--- src/rtl/pipe_hazard_pkg.sv ---
// ---------------------------------------------------------------------------
// pipe_hazard_pkg : shared types and helpers for the pipeline hazard unit
// Rev 1.0
// ---------------------------------------------------------------------------
`default_nettype none
`timescale 1ns/1ps

package pipe_hazard_pkg;

  // Widest register select an entry can hold; narrower selects are zero-extended.
  localparam int HZ_WS_W = 8;

  typedef struct packed {
    logic               valid;
    logic               wr;
    logic [HZ_WS_W-1:0] ws;
    logic               is_load;
  } hz_entry_t;

  localparam hz_entry_t HZ_BUBBLE = '0;

  function automatic int hz_fsw(input int nstages);
    return (nstages < 1) ? 1 : $clog2(nstages + 1);
  endfunction

endpackage

`default_nettype wire

--- src/rtl/hazard_match.sv ---
// ---------------------------------------------------------------------------
// hazard_match : compares one source operand against every tracked stage,
// reporting the youngest matching stage and whether it holds a load. Rev 1.0
// ---------------------------------------------------------------------------
`default_nettype none
`timescale 1ns/1ps

module hazard_match
  import pipe_hazard_pkg::*;
#(
  parameter int REG_AW  = 3,
  parameter int NSTAGES = 3,
  parameter int FSW     = 2
) (
  input  logic [REG_AW-1:0]        i_src_sel,
  input  logic                     i_src_used,
  input  hz_entry_t [NSTAGES:1]    i_entries,
  output logic                     o_hit,
  output logic [FSW-1:0]           o_stage_idx,
  output logic                     o_is_load
);

  logic [HZ_WS_W-1:0] w_src_ext;

  assign w_src_ext = HZ_WS_W'(i_src_sel);

  // Scan oldest to youngest so the youngest match overwrites older ones.
  always_comb begin
    o_hit       = 1'b0;
    o_stage_idx = '0;
    o_is_load   = 1'b0;
    for (int k = NSTAGES; k >= 1; k--) begin
      if (i_src_used && i_entries[k].valid && i_entries[k].wr &&
          (i_entries[k].ws == w_src_ext)) begin
        o_hit       = 1'b1;
        o_stage_idx = FSW'(k);
        o_is_load   = i_entries[k].is_load;
      end
    end
  end

endmodule

`default_nettype wire

--- src/rtl/pipe_hazard_unit.sv ---
// ---------------------------------------------------------------------------
// pipe_hazard_unit : load-use stall and operand forwarding control.
// Forwarding is enabled by defining PIPE_HAZARD_FWD_EN. Rev 1.0
// ---------------------------------------------------------------------------
`default_nettype none
`timescale 1ns/1ps

module pipe_hazard_unit
  import pipe_hazard_pkg::*;
#(
  parameter  int REG_AW     = 3,
  parameter  int NSRC       = 2,
  parameter  int NSTAGES    = 3,
  parameter  int LOAD_READY = 2,
  parameter  int CNT_W      = 16,
  localparam int FSW        = hz_fsw(NSTAGES)
) (
  input  logic                     clk,
  input  logic                     rst,
  input  logic                     id_valid,
  input  logic [NSRC*REG_AW-1:0]   id_src_sel,
  input  logic [NSRC-1:0]          id_src_used,
  input  logic                     id_wr,
  input  logic [REG_AW-1:0]        id_ws,
  input  logic                     id_is_load,
  input  logic                     flush,
  input  logic                     freeze,
  output logic                     stall,
  output logic [NSRC*FSW-1:0]      fwd_sel,
  output logic [CNT_W-1:0]         stall_cnt
);

  hz_entry_t [NSTAGES:1] r_entry;
  logic [CNT_W-1:0]      r_stall_cnt;

  hz_entry_t             w_id_entry;
  logic [NSRC-1:0]       w_hit;
  logic [NSRC-1:0]       w_ld;
  logic [NSRC-1:0]       w_load_block;
  logic [NSRC-1:0]       w_block;
  logic [FSW-1:0]        w_idx [NSRC];
  logic                  w_stall;
  logic                  w_record;

  assign w_id_entry.valid   = 1'b1;
  assign w_id_entry.wr      = id_wr;
  assign w_id_entry.ws      = HZ_WS_W'(id_ws);
  assign w_id_entry.is_load = id_is_load;

  for (genvar i = 0; i < NSRC; i++) begin : g_src
    hazard_match #(
      .REG_AW  (REG_AW),
      .NSTAGES (NSTAGES),
      .FSW     (FSW)
    ) u_match (
      .i_src_sel   (id_src_sel[i*REG_AW +: REG_AW]),
      .i_src_used  (id_src_used[i]),
      .i_entries   (r_entry),
      .o_hit       (w_hit[i]),
      .o_stage_idx (w_idx[i]),
      .o_is_load   (w_ld[i])
    );

    // Youngest producer is a load whose data is not yet available.
    assign w_load_block[i] = w_hit[i] & w_ld[i] & (int'(w_idx[i]) < LOAD_READY);

`ifdef PIPE_HAZARD_FWD_EN
    assign w_block[i]              = w_load_block[i];
    assign fwd_sel[i*FSW +: FSW]   = w_load_block[i] ? '0 : w_idx[i];
`else
    // No bypass paths: any in-flight producer blocks. The load term is a
    // subset of w_hit and leaves the result unchanged.
    assign w_block[i]              = w_hit[i] | w_load_block[i];
    assign fwd_sel[i*FSW +: FSW]   = '0;
`endif
  end

  assign w_stall   = (|w_block) & id_valid & ~flush;
  assign w_record  = id_valid & ~w_stall & ~flush;
  assign stall     = w_stall;
  assign stall_cnt = r_stall_cnt;

  always_ff @(posedge clk or negedge rst) begin
    if (!rst) begin
      r_entry     <= {NSTAGES{HZ_BUBBLE}};
      r_stall_cnt <= '0;
    end else if (!freeze) begin
      for (int k = NSTAGES; k >= 2; k--) begin
        r_entry[k] <= r_entry[k-1];
      end
      r_entry[1] <= w_record ? w_id_entry : HZ_BUBBLE;
      if (w_stall && (r_stall_cnt != {CNT_W{1'b1}})) begin
        r_stall_cnt <= r_stall_cnt + CNT_W'(1);
      end
    end
  end

endmodule

`default_nettype wire
--- config.mk ---
export PLATFORM = ihp-sg13g2
export DESIGN_NAME = pipe_hazard_unit
export DESIGN_NICKNAME = d
export VERILOG_FILES = /design/src/rtl/pipe_hazard_pkg.sv /design/src/rtl/hazard_match.sv /design/src/rtl/pipe_hazard_unit.sv
export SDC_FILE = /design/constraint.sdc
export NUM_CORES = 1
export LEC_CHECK = 0
export ABC_AREA = 1
export BUFFER_PORTS_ARGS = -buffer_cell sg13g2_buf_2
export CELL_PAD_IN_SITES_DETAIL_PLACEMENT = 2
export CELL_PAD_IN_SITES_GLOBAL_PLACEMENT = 2
export CORE_AREA = 20 20 99 161
export DETAILED_ROUTE_END_ITERATION = 10
export DIE_AREA = 0 0 119 181
export GPL_TIMING_DRIVEN = 0
export PLACE_DENSITY_LB_ADDON = 0.1
export SYNTH_ARGS = -nofsm -noshare
export SYNTH_HDL_FRONTEND = slang
export SYNTH_SLANG_ARGS = --single-unit
--- constraint.sdc ---
create_clock -name clk -period 1.8 [get_ports clk]
set_input_delay 0.18 -clock clk [delete_from_list [all_inputs] [get_ports clk]]
set_output_delay 0.18 -clock clk [all_outputs]
set_load 0.01 [all_outputs]
-- Word level (Yosys, flattened, before mapping)
Cells that the tools add are included.
- add/sub/neg operators: 1
- magnitude comparators: 2
- eq/ne operators: 7
- muxes and demuxes: 19
- bitwise logic cells: 13
- reductions and logical operators: 21
- operators with widths (cell ; count):
    equality test 8 x 3 -> 1 bit ; 6
    logical AND 1 bit ; 19
    adder 16 x 1 -> 16 bit, second input constant ; 1
    inequality test 16 bit, second input constant ; 1
    two-way mux 1 bit ; 12
    two-way mux 2 bit ; 6
    two-way mux 11 bit ; 1
    AND 1 bit ; 8
    < comparator 2 bit, second input constant ; 2
    NOT 1 bit ; 3
    bitwise OR 1 bit ; 2
    AND reduction 2 bit ; 1
    OR reduction 2 bit ; 1
- register bits: 49
- bits of input ports: 18
- output and inout bits: 21
- logic and storage cells: 76

-- Longest topological paths before layout
Gate-level depths: netlist (run 1).
- depth after elaboration: 16
- gate-level depth with buffers: 14
- depth with buffers taken out: 13

-- Hierarchy
A second synthesis (run 1) with hierarchy kept.
- cells, all modules: 312
- area, all modules: 4104.2 µm²
- modules (own cells, without submodules) (module ; instances ; cells each ; area each (µm²) ; sequential area each (µm²)):
    pipe_hazard_unit ; 1 ; 184 ; 2968.4 ; 1665.6
    hazard_match ; 2 ; 64 ; 567.9 ; 0.0

-- Least setup slack after synthesis (run 1)
Ideal clock, no wire load.
- kind: flip-flop to flip-flop
- start: register r_stall_cnt[0], in the netlist stall_cnt[0]
- end: register r_stall_cnt[4], in the netlist stall_cnt[4]
- library setup time: 0.118 ns
- arrival time: 1.545 ns
- required time: 1.682 ns
- setup slack: 0.137 ns
- stages on the path, launching flop included: 12
- path buffers: 1
- period minus slack after synthesis: 1.663 ns
- path through: dfrbpq_1 nand2_2 nor3_2 nand4_1 nor3_2 nand3_1 nor3_2 nand3_1 nand2_2 buf_8 nand2_2 nand2_1
- cells in the longest elaborated chain, start to end: 3
- elaborated cells on any way between the ends: 4
- classes of those cells: add/sub: 1; eq/ne: 1; reduce/logical: 2
- ends and longest elaborated chain (item ; line ; text):
    start: declaration ; pipe_hazard_unit.sv:34 ; logic [CNT_W-1:0] r_stall_cnt;
    start signal: assignment ; pipe_hazard_unit.sv:93 ; r_stall_cnt <= r_stall_cnt + CNT_W'(1);
    parallel branches: the longest is 3 deep, another holds adder 16 x 1 -> 16 bit ; n/a ;
Parallel ways; which one is timed is not known.
A chain may end at the register's enable or synchronous reset.

-- Worst setup path after layout (run 1)
- start: register r_stall_cnt[0], in the netlist stall_cnt[0]
- end: register r_stall_cnt[10], in the netlist stall_cnt[10]
Same word-level chain as after synthesis.

==> summary.txt, run 1 <==
Critical path launch point type - flop
Initial Utilization - 29.7%
Cts bufs inserted - 9
Area grow syn2layout - 22.2%
CTS Sinks - 31
Clk pin slew, worst setup/hold paths - 40 ps
Slew margin rel. - 86.7%
Wire length per cell - 28.3 um
# Max-Cap Violations - 0
First-pass GRT wire length - 11800 um
Syn Inst Count - 208
Worst-path fanout max - 8
Final Critical Period - 1660 ps
Diode count - 0
Iter 0 DRT Violations - 52
CP delay by family, top - simple AND/OR/NAND/NOR gates
Final cell utilization of the core - 36.2%
Clk pwr share - 24.5%
I/O Buffers - 32
Post-synth top cells - nand2_1 (37), dfrbpq_1 (31), inv_1 (20), nand3_1 (18)
Tcrit/Tclk final - 92.5%
Htree depth - 3
RSZ-0062 raised after global routing - no
RePlAce Congestion - 0.493
Final antenna-violating net count - 0
Top-count cell post-synth - nand2_1
Slew Limit Fails - 0
Synth top area share - 47.8%
Int Power - 1.21 mW
Drc violations - 0
Post-synthesis sequential area ratio - 47.8%
Synth area leader - dfrbpq_1
# Taps - 0
Worst-skew pair later-pin latency - 230 ps
Area of the multi-input gates - 1480 um^2
Standard-cell rows - 36
Num ports - 39
Wirelength, routed - 7870 um
Die width - 119 um
Setup violators final - 0
LEAKAGE - 430 nW
Synth Register Bits - 31
Area contributors post-synth - dfrbpq_1 (48%), nand2_1 (8.5%), xnor2_1 (6.4%)
Final Hold Fails - 0
Clk buf depth - 2
Status - completed
Final TNS setup - 0 ps
CP peak stage delay - 210 ps
Placement Setup Slack - -614 ps
DP HPWL - 6110 um
CTS tree - built
Syn. warnings - 1
Post-synth cell types - 22
Avg Inst Size Synth - 15.3 um^2
Routed vias/inst - 5.37
Die Ht - 181 um
Sequential share of power - 67.7%
Comb power frac - 7.8%
Maximum clock rate - 601 MHz
Initial antenna violation count - 0
Primary FF master, synth - dfrbpq_1
Max-fanout violation count - 0
Req. time, crit path - 1900 ps
Sw frac - 17.6%
HP Class - in -> reg
Cells along the critical path - nand2_2 -> nor3_2 -> nand4_1 -> buf_2 -> nor3_2 -> nand3_1 -> nor3_2 -> nand3_1 -> buf_4 -> buf_2 -> buf_2 -> buf_8 -> nand3_1 -> nand2_1
Arrival @ worst endpoint - 1770 ps
Fin cells - 278
Largest net degree at the start of global routing - 9
Filler instances - 775
Switch Pwr - 0.258 mW
Placed Area - 3560 um^2
All-Layer GR Usage - 5.23%
Die ar. - 21500 um^2
Mapped cell area - 3180 um^2
CP max stage cell - dfrbpq_2
CP endpoint kind - flop
Slew @ Worst Pin - 333 ps
Worst setup path category - reg -> reg
Total power - 1.47 mW
Vias in the first global route - 1675
Core Region - 10700 um^2
Fraction of layout cells with a size suffix above 1 - 25.9%
Register Area - 1530 um^2
Net count, final - 297
Buf/Inv on CP - 5
CTS root buffer - buf_4
Via count - 1494
PnR worst setup slack - 136 ps
Maximum vdd drop - 1.65 mV
GRT overflow - 0
Initial DRT Pass Iterations - 4
Final hold slack - 123 ps
Final Skew - 6.80 ps
Cell area after layout - 3880 um^2
Pwr/cell area - 379 nW/um^2
Placed cell count - 253
==> cell type report <==
class                           instances  area share, %
Buffer                                  9           2.15
Clock buffer                            9           3.37
Timing Repair Buffer                   57           13.3
Multi-Input combinational cell        147           38.0
Tie cell                                4          0.748
Clock inverter                          1          0.140
Inverter                               20           2.95
Sequential cell                        31           39.3
==> routing by layer <==
metal	GRT usage, %	routed length [um]
Metal5	0	0
Metal3	6.47	2640
Metal2	15.6	5230
Metal4	0	6
==> sequential cells by signal (all words and copies together) (netlist names) <==
signal and flops:
stall_cnt 16, r_entry 15
==> worst paths after layout <==
| path | cells after the start | slack, ps | from | endpoint |
|---|---|---|---|---|
| setup / recovery | 14 | 140 | stall_cnt[0]$_DFFE_PN0P_ | stall_cnt[10]$_DFFE_PN0P_ |
| setup reg to reg | 14 | 140 | stall_cnt[0]$_DFFE_PN0P_ | stall_cnt[10]$_DFFE_PN0P_ |
| hold / removal | 3 | 120 | id_ws[0] | r_entry[1]$_DFFE_PN0N_ |
| max in group asynchronous | 4 | 920 | rst | r_entry[20]$_DFFE_PN0N_ |
| min in group asynchronous | 2 | 300 | rst | r_entry[2]$_DFFE_PN0N_ |
| hold reg to reg | 2 | 290 | r_entry[31]$_DFFE_PN0N_ | r_entry[31]$_DFFE_PN0N_ |
==> kinds of logic after synthesis <==
kind of cell / Yosys count / share of synthesized area (%)
DFF: 31 / 47.8
and+or+nand+nor: 101 / 27.6
muxes: 4 / 2.28
AOI/OAI and AO/OA: 19 / 5.48
other: 1 / 0.228
buffers and inverters: 29 / 6.05
xor gates and xnor gates: 23 / 10.5
==> repair_timing <==
action                                  in CTS  in global routing
endpoints found under the setup margin      16                 14
resized for setup                            7                 10
setup buffers                                9                  6
hold buffers                                 0                  0
pin swaps                                    7                  7
hold endpoints to repair                     0                  0
==> power groups by stage <==
stage / clock (mW) / sequential [mW] / combinational, mW
after global placement: 0 / 1.00 / 0.104
after detailed placement: 0 / 1.01 / 0.110
after global routing: 0.399 / 0.996 / 0.130
after floorplan: 0 / 1.00 / 0.0600
after CTS: 0.371 / 0.996 / 0.111
final: 0.361 / 0.994 / 0.115
==> tightest hold or removal path, delay by kind of cell <==
kind	cells	cell delay, ps
buffers and inverters	1	60
AO/OA/AOI/OAI	1	40
AND/OR/NAND/NOR	1	30
==> cell usage in the layout (no fill, tap or decap) <==
cell,count
buf_4,10
nor2b_1,5
nand2_2,12
inv_4,1
o21ai_1,13
nand2_1,37
nor3_2,4
buf_8,3
buf_1,26
nor2_1,13
nor2_2,1
a21oi_2,1
xor2_1,9
xnor2_1,14
and2_1,1
buf_2,36
nand2b_1,4
nand3_1,18
a22oi_1,1
dfrbpq_1,27
mux2_1,4
nand4_1,6
dfrbpq_2,4
inv_1,20
a21oi_1,4
tielo,4
Power figures use the tool's default switching activity.
==> inputs of run 2 (changes only) <==
Settings changed: PLACE_DENSITY from default to 0.66, PLACE_DENSITY_LB_ADDON 0.1 to default.
==> summary.txt, run 2 (synthesis gave the netlist of run 1 again) <==
Status - completed
Arrival @ worst endpoint - 1770 ps (about the same)
Total power - 1.47 mW (about the same)
Tcrit/Tclk final - 92.1% (-0.32 points)
Commonest non-fill, non-tap cell in the layout - buf_2
Standard-cell rows - 36 (unchanged)
Max-fanout violation count - 0 (unchanged)
Worst-path fanout max - 8 (unchanged)
Fraction of layout cells with a size suffix above 1 - 24.2% (-1.7 points)
Final cell utilization of the core - 36.3% (+0.10 points)
Die Ht - 181 um (unchanged)
Max FFs per register - 16 (unchanged)
Pwr/cell area - 378 nW/um^2 (-0.19%)
Setup violators final - 0 (unchanged)
Vias in the first global route - 1654 (-1.3%)
Iter 0 DRT Violations - 51 (-1.9%)
Filler instances - 786 (+1.4%)
Final Hold Fails - 0 (unchanged)
RSZ-0062 raised after global routing - no
Via count - 1524 (+2.0%)
Diode count - 0 (unchanged)
Critical path launch point type - flop
CP endpoint kind - flop
Initial antenna violation count - 0 (unchanged)
All-Layer GR Usage - 5.27% (+0.033 points)
Worst setup path category - reg -> reg
Wirelength, routed - 7900 um (+0.32%)
Die width - 119 um (unchanged)
Die ar. - 21500 um^2 (unchanged)
Routed vias/inst - 5.35 (-0.50%)
Slew Limit Fails - 0 (unchanged)
Slew margin rel. - 86.1% (-0.67 points)
# Max-Cap Violations - 0 (unchanged)
CTS tree - built
Worst-skew pair later-pin latency - 230 ps (about the same)
DP HPWL - 5900 um (-3.5%)
Most frequent cells in the layout - buf_2 (36), nand2_1 (35), buf_1 (35)
Final Critical Period - 1660 ps (-5.81 ps)
Largest net degree at the start of global routing - 9 (unchanged)
I/O Buffers - 32 (unchanged)
Initial DRT Pass Iterations - 4 (unchanged)
Drc violations - 0 (unchanged)
Htree depth - 3 (unchanged)
Cts bufs inserted - 9 (unchanged)
CTS Sinks - 31 (unchanged)
HP Class - in -> reg
Wire length per cell - 27.7 um (-2.1%)
GRT overflow - 0 (unchanged)
Maximum vdd drop - 4.01 mV (+140%)
Slew @ Worst Pin - 349 ps (+16.8 ps)
# hold bufs at CTS - 0 (unchanged)
RePlAce Congestion - 0.493 (about the same)
Req. time, crit path - 1910 ps (about the same)
Placed Area - 3560 um^2 (unchanged)
Net count, final - 304 (+2.4%)
Num ports - 39 (unchanged)
Final antenna-violating net count - 0 (unchanged)
Maximum clock rate - 603 MHz (+0.35%)
Clk pin slew, worst setup/hold paths - 40 ps (about the same)
Final Skew - 4.85 ps (-1.95 ps)
Clk buf depth - 2 (unchanged)
LEAKAGE - 428 nW (-0.38%)
Core Region - 10700 um^2 (unchanged)
Initial Utilization - 29.7% (unchanged)
Area grow syn2layout - 22.5%
CTS root buffer - buf_4
Cell area after layout - 3890 um^2 (+0.28%)
First-pass GRT wire length - 11800 um (-0.48%)
# Taps - 0 (unchanged)
==> run 2: cell count changes in the layout (fill, tap and decap cells not counted), moves of 2 or more <==
| cell | change |
|---|---|
| buf_8 | -2 |
| buf_1 | +9 |
| nand2_1 | -2 |
| nand2_2 | +2 |
==> run 2: report_power, final <==
group	internal [mW]	switching, mW	total, mW
clock	0.184	0.180	0.365
combinational	0.0530	0.0629	0.116
sequential	0.973	0.0173	0.990
==> run 2: final cells by class <==
| class | instances | area, um^2 | share of cell area, % |
|---|---|---|---|
| timing repair buffer | 65 | 559 | 14.4 |
| clock inverter | 1 | 5.44 | 0.140 |
| buffer | 8 | 59.9 | 1.54 |
| clock buffer | 9 | 131 | 3.36 |
| multi-input combinational | 147 | 1470 | 37.8 |
| tie | 4 | 29.0 | 0.746 |
| inverter | 20 | 114 | 2.94 |
| sequential | 31 | 1520 | 39.2 |
==> run 2: worst paths after layout <==
check | end | slack [ps] | start | cells past startpoint
worst max-delay path | stall_cnt[0]$_DFFE_PN0P_ | 140 | stall_cnt[0]$_DFFE_PN0P_ | 13
worst min register to register | r_entry[31]$_DFFE_PN0N_ | 290 | r_entry[31]$_DFFE_PN0N_ | 2
min in group asynchronous | r_entry[2]$_DFFE_PN0N_ | 280 | rst | 2
worst max register to register | stall_cnt[0]$_DFFE_PN0P_ | 140 | stall_cnt[0]$_DFFE_PN0P_ | 13
worst min-delay path | r_entry[1]$_DFFE_PN0N_ | 120 | id_ws[0] | 3
max in group asynchronous | r_entry[31]$_DFFE_PN0N_ | 950 | rst | 4
==> run 2: timing repair <==
action	CTS	global route
pin swaps	8	7
setup endpoints to repair	16	14
setup buffers	21	7
gates cloned	0	0
resized for setup	4	12
==> run 2: critical path: stages, from the launching register on <==
cell and delay (ps):
dfrbpq_2 190, nand2_2 60, nor3_2 120, nand4_1 140, buf_1 110, nor3_2 100
nand3_1 150, nor3_2 120, nand3_1 120, buf_1 100, nand2_2 100, buf_8 130
nand2_2 40, nand2_1 40
==> run 2: layer usage <==
layer | GRT usage (%) | up-vias | wire (um)
Metal5 | 0 | - | 0
Metal4 | 0 | 0 | 43
Metal3 | 6.61 | 10 | 2810
Metal2 | 15.5 | 672 | 5040
Metal1 | - | 842 | -
==> run 2: stage by stage <==
step / TNS [ps] / setup WS (ps) / hold WS [ps] / std cells
floorplan: 0 / 137 / 263 / 211
global placement: -3600 / -279 / 278 / 243
detailed placement: -6390 / -589 / 289 / 253
CTS: 0 / 0.899 / 110 / 283
global route: 0 / 2.57 / 98.0 / 285
finish: 0 / 141 / 122 / 285
